<file path="src/rtl/rom_script_fetcher.sv">
// rom_script_fetcher: walks a ROM script from a start address, absorbs the
// 1-cycle ROM latency and streams words through a small credit-managed FIFO.
// Optional feature macro: SCRIPT_FETCH_ABORT_EN adds an abort input.
module rom_script_fetcher #(
    parameter int unsigned FIFO_DEPTH = 4,
    parameter logic [31:0] END_WORD   = 32'h0000_0000,
    parameter int unsigned ROM_WORDS  = 1024
) (
    input  logic        clk,
    input  logic        rst_n,
    input  logic        start,
    input  logic [11:0] start_addr,
`ifdef SCRIPT_FETCH_ABORT_EN
    input  logic        abort,
`endif
    output logic        busy,
    output logic        done,
    output logic        err_nomark,
    output logic [11:0] rom_addr,
    input  logic [31:0] rom_data,
    output logic [31:0] cmd_data,
    output logic        cmd_valid,
    input  logic        cmd_ready
);

    localparam int unsigned PW = (FIFO_DEPTH > 1) ? $clog2(FIFO_DEPTH) : 1;
    localparam int unsigned WW = $clog2(ROM_WORDS);
    localparam int unsigned NW = WW + 1;

    typedef enum logic [1:0] {
        IDLE,
        FETCH,
        DRAIN,
        DONE
    } state_t;

    state_t          state_q, state_d;
    logic [WW-1:0]   word_q, word_d;
    logic [NW-1:0]   issued_q, issued_d;
    logic            s0_q, s0_d;
    logic            s1_q, s1_d;
    logic            marker_q, marker_d;
    logic [11:0]     rom_addr_q, rom_addr_d;
    logic            busy_q, busy_d;
    logic            done_q, done_d;
    logic            err_q, err_d;
    logic [PW:0]     count_q, count_d;
    logic [PW-1:0]   rd_q, rd_d;
    logic [PW-1:0]   wr_q, wr_d;
    logic [31:0]     mem_q [FIFO_DEPTH];

    logic            push;
    logic            pop;
    logic            is_mark;
    logic            credit;
    logic            abort_hit;
    logic [WW-1:0]   start_word;
    logic            unused_addr_bits;

    assign unused_addr_bits = ^start_addr[1:0];
    assign start_word = start_addr[WW+1:2];

    assign cmd_valid  = (count_q != '0);
    assign cmd_data   = mem_q[rd_q];
    assign busy       = busy_q;
    assign done       = done_q;
    assign err_nomark = err_q;
    assign rom_addr   = rom_addr_q;

    function automatic logic [WW-1:0] next_word(input logic [WW-1:0] w);
        if (w == WW'(ROM_WORDS - 1)) begin
            return '0;
        end
        return w + 1'b1;
    endfunction

    // next-state: sequencing, issue credit, capture and FIFO bookkeeping
    always_comb begin
        state_d    = state_q;
        word_d     = word_q;
        issued_d   = issued_q;
        s0_d       = 1'b0;
        s1_d       = s0_q;
        marker_d   = marker_q;
        rom_addr_d = rom_addr_q;
        rd_d       = rd_q;
        wr_d       = wr_q;
        abort_hit  = 1'b0;
        pop        = cmd_valid & cmd_ready;
        is_mark    = s1_q && (rom_data == END_WORD);
        push       = s1_q && (rom_data != END_WORD);
        credit     = (32'(count_q) + 32'(s0_q) + 32'(s1_q)) < FIFO_DEPTH;

        unique case (state_q)
            IDLE: begin
                if (start) begin
                    state_d    = FETCH;
                    rom_addr_d = 12'({start_word, 2'b00});
                    word_d     = next_word(start_word);
                    issued_d   = NW'(1);
                    s0_d       = 1'b1;
                    marker_d   = 1'b0;
                end
            end
            FETCH: begin
                if (is_mark) begin
                    marker_d = 1'b1;
                    s1_d     = 1'b0;
                    state_d  = DRAIN;
                end else if (issued_q == NW'(ROM_WORDS)) begin
                    state_d = DRAIN;
                end else if (credit) begin
                    rom_addr_d = 12'({word_q, 2'b00});
                    word_d     = next_word(word_q);
                    issued_d   = issued_q + 1'b1;
                    s0_d       = 1'b1;
                end
            end
            DRAIN: begin
                if (is_mark) begin
                    marker_d = 1'b1;
                    s1_d     = 1'b0;
                end
                if (count_q == '0 && !s0_q && !s1_q) begin
                    state_d = DONE;
                end
            end
            DONE: begin
                state_d = IDLE;
            end
        endcase

        if (push) begin
            wr_d = wr_q + 1'b1;
        end
        if (pop) begin
            rd_d = rd_q + 1'b1;
        end
        count_d = count_q + (PW+1)'(push) - (PW+1)'(pop);

`ifdef SCRIPT_FETCH_ABORT_EN
        if (abort && (state_q == FETCH || state_q == DRAIN)) begin
            abort_hit = 1'b1;
            state_d   = DONE;
            s0_d      = 1'b0;
            s1_d      = 1'b0;
            push      = 1'b0;
            count_d   = '0;
            rd_d      = '0;
            wr_d      = '0;
        end
`endif

        busy_d = (state_d != IDLE);
        done_d = (state_d == DONE);
        err_d  = (state_d == DONE) && !marker_d && !abort_hit;
    end

    // state and registered outputs
    always_ff @(posedge clk or negedge rst_n) begin
        if (!rst_n) begin
            state_q    <= IDLE;
            word_q     <= '0;
            issued_q   <= '0;
            s0_q       <= 1'b0;
            s1_q       <= 1'b0;
            marker_q   <= 1'b0;
            rom_addr_q <= '0;
            busy_q     <= 1'b0;
            done_q     <= 1'b0;
            err_q      <= 1'b0;
            count_q    <= '0;
            rd_q       <= '0;
            wr_q       <= '0;
        end else begin
            state_q    <= state_d;
            word_q     <= word_d;
            issued_q   <= issued_d;
            s0_q       <= s0_d;
            s1_q       <= s1_d;
            marker_q   <= marker_d;
            rom_addr_q <= rom_addr_d;
            busy_q     <= busy_d;
            done_q     <= done_d;
            err_q      <= err_d;
            count_q    <= count_d;
            rd_q       <= rd_d;
            wr_q       <= wr_d;
        end
    end

    // FIFO storage; contents need no reset since count gates visibility
    always_ff @(posedge clk) begin
        if (push) begin
            mem_q[wr_q] <= rom_data;
        end
    end

endmodule
</file>
<file path="config.mk">
export PLATFORM = asap7
export DESIGN_NAME = rom_script_fetcher
export DESIGN_NICKNAME = d
export VERILOG_FILES = /design/src/rtl/rom_script_fetcher.sv
export SDC_FILE = /design/constraint.sdc
export NUM_CORES = 1
export LEC_CHECK = 0
export BUFFER_PORTS_ARGS = -buffer_cell BUFx2_ASAP7_75t_R
export CAP_MARGIN = 0
export CORE_ASPECT_RATIO = 0.9
export CORE_MARGIN = 1
export CORE_UTILIZATION = 61
export CORNER = TC
export CTS_BUF_LIST = BUFx8_ASAP7_75t_R
export CTS_CLUSTER_SIZE = 8
export DETAILED_ROUTE_END_ITERATION = 8
export GPL_TIMING_DRIVEN = 0
export PLACE_DENSITY = 0.85
export REMOVE_ABC_BUFFERS = 1
export SLEW_MARGIN = 15
export SYNTH_ARGS = -nofsm -noshare
export SYNTH_HDL_FRONTEND = slang
export SYNTH_SLANG_ARGS = --single-unit
export TNS_END_PERCENT = 30
</file>
<file path="constraint.sdc">
# times in ps, capacitances in fF
create_clock -name clk -period 350 [get_ports clk]
set_input_delay 17.5 -clock clk [delete_from_list [all_inputs] [get_ports clk]]
set_output_delay 17.5 -clock clk [all_outputs]
set_load 5 [all_outputs]
</file>
==> results of run 1 <==
[path summary, 6_finish.rpt]
| kind | end | depth (start not counted) | slack [ps] | start |
|---|---|---|---|---|
| worst max register to register | mem_q[1][16] | 4 | -20 | s1_q |
| worst min register to register | marker_q | 1 | 58 | marker_q |
| min in group clk | mem_q[2][23] | 4 | 10 | rom_data[23] |
| worst max-delay path | mem_q[1][16] | 4 | -20 | s1_q |
| worst min-delay path | word_q[7] | 2 | 3 | rst_n |
| max in group asynchronous | s1_q | 2 | 299 | rst_n |
[layout by cell type (no fill, tap or decap), types with 7 or more instances in the layout]
cell,Yosys,final
BUFx12f,0,9
XOR2x2,7,7
BUFx8,0,17
NAND2x1,47,38
AND3x1,104,104
OAI21x1,13,13
DFFHQNx1,128,128
BUFx2,62,138
OR3x1,54,54
NOR2x1,38,38
AOI22x1,8,8
AO21x1,181,181
AO32x1,8,8
BUFx3,10,32
AOI21x1,7,7
BUFx6f,7,19
OA211x2,42,43
INVx1,167,164
TIEHIx1,1,46
NAND2x2,1,11
OA21x2,46,46
DFFASRHQNx1,46,46
OR2x2,8,8
INVx3,0,7
XNOR2x2,8,8
OR4x1,8,8
AND2x2,12,10
[what timing repair did]
action                                  CTS  global route
resized for setup                        30            16
endpoints found under the hold margin   158             2
endpoints found under the setup margin  160           101
pin swaps                                42            32
setup buffers                             6            20
hold buffers                             51             2
gates cloned                              3             5
[routing by layer]
metal / track usage (%) / up-vias
M5: 3.116 / 0
M6: 0 / 0
M3: 23.51 / 768
M4: 2.647 / 83
M7: 0 / -
M1: - / 3843
M2: 28.19 / 5319
[registers in the layout (all words and copies together), names as in the netlist, 2 cells and up]
name,flops
mem_q,128
issued_q,11
rom_addr,10
word_q,10
count_q,3
rd_q,2
state_q,2
wr_q,2
[through the flow]
| stage | hold WS, ps | worst slack, ps |
|---|---|---|
| detailed placement | 52.93 | -195.1 |
| CTS | 0.1625 | -15.19 |
| global placement | 52.25 | -647.7 |
| floorplan | -3.663 | -417.1 |
| finish | 3.121 | -20.17 |
| global route | 7.241 | -29.29 |
[logic make-up (layout without fill, tap and decap cells)]
logic type	Yosys count	after routing	share of synthesized area (%)
XOR/XNOR	15	15	1.861
AND/OR/NAND/NOR	289	291	20.14
adder cells (fa/ha/maj)	2	2	0.2594
buffers and inverters	247	401	10.66
AO/OA/AOI/OAI	316	317	24.64
flip-flops	174	174	42.36
other	2	48	0.06767
[Yosys cell counts, types with 2 or more instances]
cell type    number  area [um2]
AND3x1          104       9.098
NOR2x1           38       3.324
AO32x1            8      0.9331
OR2x2             8      0.6998
OA21x2           46       4.695
OAI21x1          13       1.516
OR3x1            54       4.724
XOR2x2            7       1.123
AO21x1          181       15.83
AND5x1            4      0.4666
DFFASRHQNx1      46       17.44
AO22x1            2      0.2624
XNOR2x2           8       1.283
OR4x1             8      0.8165
DFFHQNx1        128       37.32
AOI22x1           8       1.166
BUFx2            62       4.520
OA211x2          42       4.899
BUFx3            10      0.8748
AND2x2           12       1.050
BUFx6f            7       1.021
NOR3x1            2      0.3208
AO31x2            2      0.4666
OR5x1             4      0.4666
AND4x1            5      0.5103
AO221x1           3      0.4374
NAND2x1          47       4.112
INVx1           167       7.305
AOI21x1           7      0.8165
[layout make-up]
cell class	count	share of cell area, %
timing repair buffer	201	12.05
inverter	168	4.948
tie	48	1.381
multi-input combinational	625	40.80
clock inverter	15	0.9206
clock buffer	17	1.956
tap	100	1.918
sequential	174	36.02
[power breakdown]
| group | leakage [nW] | internal [mW] | switching, mW |
|---|---|---|---|
| Sequential | 37.1 | 1.07 | 0.171 |
| Clock | 5.38 | 0.183 | 0.225 |
| Combinational | 81.3 | 1.02 | 1.15 |
==> run_results.csv, run 1 <==
group,metric,value,unit
worst_setup_path,cpPeakStageDelay,99,ps
clock_network,cts_tree,"built",
global_routing,grt_max_degree,47,
route,vias,10010,
route,drc,0,
worst_setup_path,critical_path.startpoint_type,"flop",
synth,async_flop_share,26.44,%
floorplan,start_util,62.66,%
timing,fin_crit,370.2,ps
timing,max_slew_margin,36.44,%
clock_network,cts_sinks,174,
synth,synth.distinct_cells,41,
synth,avgSynthCellArea,0.1237,um2
power,peakVddDrop,9.159,mV
finish,stdcell_count,1348,
timing,setup_violations,53,
placed_design,routabilityCongestion,0.5460,
hold_path,worst_hold_path_type,"in2async",
timing,min_period_over_period,105.8,%
placed_design,dp.cells,1229,
route,m2_length,948,um
finish,layout-area-overhead-vs-synth,17.62,%
timing,worst_pin_slew,203.4,ps
global_routing,grt_pass1_wl,4260,um
floorplan,coreArea,206.3,um2
finish,nNetsFinal,1284,
synth,syn_inst,1045,
worst_setup_path,path_delay_family,"compound AO/OA/AOI/OAI gates",
placed_design,place_area,138.2,um2
timing,hold_violations,0,
clock_network,worstSkewPairLatency,64,ps
worst_setup_path,end_kind,"flop",
finish,fin_area,152.0,um2
floorplan,die_w,17.34,um
route,via_per_inst,7.428,
route,dr_wl_m3,1310,um
synth,yosys_warnings,1,
flow_run,cap_viol_max_count,0,
finish,utilization,73.70,%
route,top_layer_used,"M5",
run_status,outcome,"finished, violations left",
route,antenna_left,0,
finish,drive_above_1_share,30.45,%
power,fin_total_pwr,3.820,mW
finish,multi_input_area,62.04,um2
route,m4WireLength,376,um
worst_setup_path,critPathKind,"reg2reg",
global_routing,grt_pass1_vias,9057,
floorplan,die_area,274.2,um2
synth,syn-cell-area,129.3,um2
global_routing,track_usage,11.77,%
clock_network,root_buffer,"BUFx8",
timing,finClkSkew,4.272,ps
finish,diodes,0,
worst_setup_path,crit_chain,"INVx2 > OA211x2 > NAND2x2 > OA21x2",
placed_design,port_buffers,91,
route,drt_wl_total,2718,um
power,power_density,25130,nW/um2
timing,fmax,2.702,GHz
route,drt-wirelength-per-cell,2.016,um
worst_setup_path,crit_arrival,421,ps
synth,yosysSeqAreaShare,42.36,%
placed_design,hpwlAfterDp,1635,um
route,first_iter_violations,209,
clock_network,cts.clk_slew.worst_paths,18,ps
route,dr.pass1.iters,4,
power,p_leak,123.8,nW
worst_setup_path,crit_path_top_delay_cell,"NAND2x2",
timing,drv_slew,0,
clock_network,htree_num_levels,4,
worst_setup_path,path_max_fanout,34,
finish,regArea,54.76,um2
synth,synthFlopType,"DFFHQNx1",
worst_setup_path,crit_required,401,ps
clock_network,cts_buffers,17,
floorplan,fp-row-count,50,
timing,timing.final.ws_setup,-20.17,ps
floorplan,die_h,15.81,um
finish,fill_cells,1037,
run_status,violations,"negative setup slack",
timing,rsz0062_at_grt,"yes",
synth,synth_seq_cells,174,
timing,finalSetupTns,-610.4,ps
clock_network,cts.path.max_buffers,2,
worst_setup_path,cp.buffers_inverters,1,
global_routing,grt_overflow_total,0,
floorplan,io_pins,96,
No activity file was read; power rests on OpenSTA's default activity.
==> inputs of run 2 (changes only) <==
SKIP_LAST_GASP = 1   (was unset)
TNS_END_PERCENT = unset   (was 30)
==> run_results.csv, run 2 (same netlist as run 1, synthesis figures left out) <==
group,metric,value,unit
floorplan,io_pins,96,
finish,layout_top_registers,"mem_q: 128 flops, issued_q: 11 flops",
timing,setup_violations,0,
timing,max_slew_margin,34.75,%
finish,layout_commonest_cell,"AO21x1",
timing,drv_slew,0,
floorplan,start_util,62.66,%
power,p_leak,121.6,nW
finish,layout-area-overhead-vs-synth,16.42,%
worst_setup_path,cpPeakStageDelay,77,ps
placed_design,dp.cells,1229,
timing,rsz0062_at_grt,"no",
power,power_density,25090,nW/um2
route,m2_length,935,um
worst_setup_path,path_max_fanout,13,
route,dr.pass1.iters,4,
placed_design,hpwlAfterDp,1635,um
power,fin_total_pwr,3.777,mW
global_routing,grt_overflow_total,0,
worst_setup_path,ff2ff_path_depth,7,
clock_network,cts_sinks,174,
worst_setup_path,crit_arrival,388,ps
route,drt-wirelength-per-cell,2.048,um
finish,most-common-layout-cells,"AO21x1 (181), INVx1 (165), BUFx2 (142)",
hold_path,worst_hold_path_type,"in2async",
route,via_per_inst,7.470,
global_routing,grt_max_degree,47,
worst_setup_path,rr_startpoint,"issued_q[3]",
route,antenna_left,0,
finish,fill_cells,1080,
clock_network,worstSkewPairLatency,64,ps
clock_network,root_buffer,"BUFx8",
timing,holdWs,2.464,ps
placed_design,routabilityCongestion,0.5460,
worst_setup_path,critPathKind,"reg2reg",
placed_design,port_buffers,91,
worst_setup_path,crit_path_top_delay_cell,"DFFASRHQNx1",
worst_setup_path,crit_chain,"AND4x1 > AND5x1 > AO221x1 > AO31x2 > AND2x6 > INVx4 > AOI22x1",
finish,nNetsFinal,1281,
finish,regMostFlops,"mem_q",
worst_setup_path,crit_required,393,ps
power,peakVddDrop,9.022,mV
route,drt_wl_total,2755,um
clock_network,htree_num_levels,4,
finish,drive_above_1_share,29.56,%
route,m4WireLength,422,um
global_routing,grt_pass1_wl,4300,um
clock_network,cts.path.max_buffers,2,
timing,finClkSkew,4.515,ps
run_status,outcome,"complete, no violations",
clock_network,cts.clk_slew.worst_paths,19,ps
floorplan,fp-row-count,50,
global_routing,grt_pass1_vias,9088,
flow_run,cap_viol_max_count,0,
floorplan,die_h,15.81,um
finish,largest_reg_flops,128,
clock_network,cts_buffers,17,
clock_network,cts_tree,"built",
finish,stdcell_count,1345,
timing,fmax,2.899,GHz
timing,fin_crit,344.9,ps
timing,min_period_over_period,98.55,%
timing,worst_pin_slew,208.8,ps
route,first_iter_violations,270,
floorplan,die_w,17.34,um
worst_setup_path,worst-r2r-setup-slack,5,ps
route,vias,10050,
timing,hold_violations,0,
route,drc,0,
worst_setup_path,rr_endpoint,"word_q[3]",
floorplan,die_area,274.2,um2
global_routing,track_usage,11.90,%
worst_setup_path,critical_path.startpoint_type,"flop",
finish,diodes,0,
route,dr_wl_m3,1304,um
worst_setup_path,end_kind,"flop",
floorplan,coreArea,206.3,um2
run 2: changes by cell type in the layout (fill, tap and decap cells not counted), sizes merged:
cell | previous run | this run
AO31 | 2 | 3
BUF | 218 | 211
NAND2 | 49 | 50
OA211 | 43 | 45
run 2: report_power, final:
part | switching, mW | internal (mW) | total [mW]
sequential | 0.166 | 1.07 | 1.24
clock | 0.226 | 0.183 | 0.410
combinational | 1.14 | 0.991 | 2.13
total | 1.53 | 2.24 | 3.78
run 2: per-stage QoR:
stage	util (%)	TNS [ps]	setup slack [ps]	instance area, um2
6_report	72.95	0	5.058	150.5
2_1_floorplan	-	-45714	-417.1	124.9
4_1_cts	71.81	-705.1	-35.62	148.1
5_1_grt	72.95	0	0.5053	150.5
3_5_place_dp	67.00	-18911	-195.1	138.2
3_3_place_gp	65.15	-74451	-647.7	134.4
run 2: layer usage:
metal,GRT usage (%),vias to the layer above,share of wire (%)
M7,0,-,0
M6,0,0,0
M5,3.250,0,3.3
M4,2.818,92,15
M3,23.68,842,47
M2,28.40,5267,34
M1,-,3846,-
run 2: repair_timing:
action | CTS | global route
endpoints found under the setup margin | 160 | 165
pin swaps | 4 | 2
resized for setup | 14 | 4
setup buffers | 8 | 19
cloned | 4 | 3
endpoints found under the hold margin | 158 | 2
hold buffers | 50 | 2
run 2: worst max-delay path by stage:
stage,from,to,cells after the start
2_1_floorplan,wr_q[1],mem_q[2][0],3
4_1_cts,issued_q[3],word_q[2],7
6_report,issued_q[3],word_q[3],7
3_5_place_dp,rom_data[21],mem_q[2][4],7
3_3_place_gp,wr_q[1],mem_q[2][20],3
5_1_grt,issued_q[3],word_q[2],7
run 2: area by class of cell:
class                   instances  area (um2)  share of cell area [%]
tie cells                      48       2.100                   1.395
inverters                     168       7.450                   4.951
clock buffers                  17       2.974                   1.976
well taps                     100       2.916                   1.938
clock inverters                15       1.400                  0.9301
flip-flops and latches        174       54.76                   36.39
multi-input cells             629       62.01                   41.20
repair buffers                194       16.88                   11.22
run 2: worst max-delay path: cells and delay by family, from the launching register on:
family                 cells  cell delay (ps)
AND/OR/NAND/NOR            3              121
AO/OA/AOI/OAI              3              100
flip-flops                 1               77
buffers and inverters      1               19
==> inputs of run 3 (changes only) <==
CORE_UTILIZATION = 62   (was 61)
PLACE_DENSITY = 0.87   (was 0.85)
clock period = 400 ps   (was 350 ps; I/O delays follow)
==> run_results.csv, run 3 (same netlist as run 1, synthesis figures left out) <==
group,metric,value,unit
power,p_sw,1.331,mW
worst_setup_path,worst-r2r-setup-slack,3,ps
timing,max_slew_margin,28.84,%
worst_setup_path,critical_path.startpoint_type,"input port",
power,swShare,40.95,%
worst_setup_path,critPathKind,"in2reg",
floorplan,io_pins,96,
global_routing,grt_max_degree,47,
global_routing,grt_pass1_vias,8880,
finish,utilization,72.51,%
route,drc,0,
run_status,violations,"negative hold slack, negative setup slack",
finish,diodes,0,
finish,regMostFlops,"mem_q",
clock_network,cts.clk_slew.worst_paths,19,ps
timing,hold_violations,3,
timing,min_period_over_period,100.2,%
power,seqPwrFrac,33.4,%
placed_design,port_buffers,91,
route,dr.pass1.iters,4,
placed_design,routabilityCongestion,0.5388,
clock_network,htree_num_levels,4,
placed_design,place_area,138.5,um2
power,intPower,1.919,mW
finish,largest_reg_flops,128,
finish,layout_top_registers,"mem_q: 128 flops, issued_q: 11 flops",
run_status,outcome,"finished, violations left",
flow_run,cap_viol_max_count,0,
power,peakVddDrop,7.795,mV
finish,stdcell_count,1316,
route,via_per_inst,7.469,
placed_design,hpwlAfterDp,1678,um
timing,finClkSkew,4.952,ps
power,combPwrFrac,55.0,%
floorplan,start_util,63.10,%
global_routing,grt_pass1_wl,4225,um
route,drt-wirelength-per-cell,2.059,um
route,m2_length,965,um
global_routing,grt_overflow_total,0,
timing,worst_pin_slew,227.7,ps
finish,layout_commonest_cell,"AO21x1",
finish,drive_above_1_share,27.88,%
clock_network,root_buffer,"BUFx8",
route,dr_wl_m3,1308,um
floorplan,die_h,15.70,um
timing,timing.final.ws_setup,-0.7337,ps
clock_network,cts_sinks,174,
timing,drv_slew,0,
finish,nNetsFinal,1253,
route,antenna_left,0,
placed_design,dp.cells,1231,
timing,fmax,2.495,GHz
route,drt_wl_total,2709,um
clock_network,cts_buffers,17,
power,clockPowerShare,11.7,%
route,first_iter_violations,334,
clock_network,cts_tree,"built",
timing,fin_crit,400.7,ps
finish,layout-area-overhead-vs-synth,14.90,%
power,p_leak,118.8,nW
floorplan,fp-row-count,50,
floorplan,die_w,17.22,um
hold_path,worst_hold_path_type,"in2async",
route,m4WireLength,371,um
timing,rsz0062_at_grt,"yes",
floorplan,coreArea,204.8,um2
power,power_density,21880,nW/um2
clock_network,worstSkewPairLatency,65,ps
worst_setup_path,end_kind,"flop",
floorplan,die_area,270.3,um2
route,vias,9829,
worst_setup_path,path_max_fanout,33,
finish,most-common-layout-cells,"AO21x1 (181), INVx1 (164), BUFx2 (133)",
clock_network,cts.path.max_buffers,2,
global_routing,track_usage,11.78,%
worst_setup_path,crit_arrival,454,ps
worst_setup_path,crit_required,453,ps
finish,fin_area,148.5,um2
timing,holdWs,-3.130,ps
timing,setup_violations,3,
run 3: changes by cell type in the layout (fill, tap and decap cells not counted), moves of 3 or more:
cell	change
BUFx3	-21
BUFx6f	+10
INVx3	-3
BUFx2	-9
BUFx12f	-5
run 3: final timing paths:
| path | cells past startpoint | startpoint | to |
|---|---|---|---|
| worst max register to register | 6 | s1_q | mem_q[0][7] |
| worst min register to register | 1 | marker_q | marker_q |
| worst min-delay path | 2 | rst_n | rom_addr[10] |
| worst max-delay path | 10 | rom_data[18] | mem_q[0][7] |
| max in group asynchronous | 2 | rst_n | rom_addr[3] |
| min in group clk | 3 | rom_data[21] | mem_q[3][21] |
run 3: worst max-delay path: stages:
cell	delay, ps
BUFx2	15
BUFx2	23
OR4x1	34
OR5x1	61
OR3x1	48
OA211x2	83
NAND2x1	70
BUFx6f	38
BUFx6f	25
AO21x1	23
run 3: per-stage QoR:
stage	setup TNS, ps	setup slack, ps	power [mW]
3_3_place_gp	-64099	-598.1	2.626
3_5_place_dp	-9065	-129.5	2.834
4_1_cts	0	3.924	3.221
2_1_floorplan	-36051	-367.1	2.420
6_report	-0.8094	-0.7337	3.250
5_1_grt	-131.2	-11.44	3.351
run 3: layout make-up:
| type | instances | area, um2 |
|---|---|---|
| tap | 100 | 2.916 |
| inverter | 168 | 7.421 |
| clock buffer | 18 | 3.149 |
| sequential | 174 | 54.76 |
| fill | 974 | 56.32 |
| tie | 48 | 2.100 |
| multi-input combinational | 626 | 61.54 |
| timing repair buffer | 169 | 14.54 |
| clock inverter | 13 | 2.100 |
run 3: timing repair:
item,CTS,global route
resized for setup,5,2
hold buffers,40,2
gates cloned,2,2
setup buffers,5,3
endpoints found under the hold margin,140,2
setup endpoints to repair,113,59
pin swaps,1,1
run 3: per-layer routing:
layer / global-route usage [%] / vias up / share of wire [%]
M4: 3.315 / 77 / 14
M2: 28.67 / 5172 / 36
M7: 0 / - / 0
M6: 0 / 0 / 0
M3: 23.33 / 798 / 48
M5: 2.068 / 0 / 2.3
M1: - / 3782 / -
run 3: power groups by stage:
stage | logic [mW] | registers [mW] | clock network, mW
global route | 1.86 | 1.10 | 0.393
detailed placement | 1.72 | 1.11 | 0
finish | 1.79 | 1.08 | 0.380
global placement | 1.44 | 1.19 | 0
CTS | 1.76 | 1.09 | 0.379
floorplan | 1.25 | 1.17 | 0
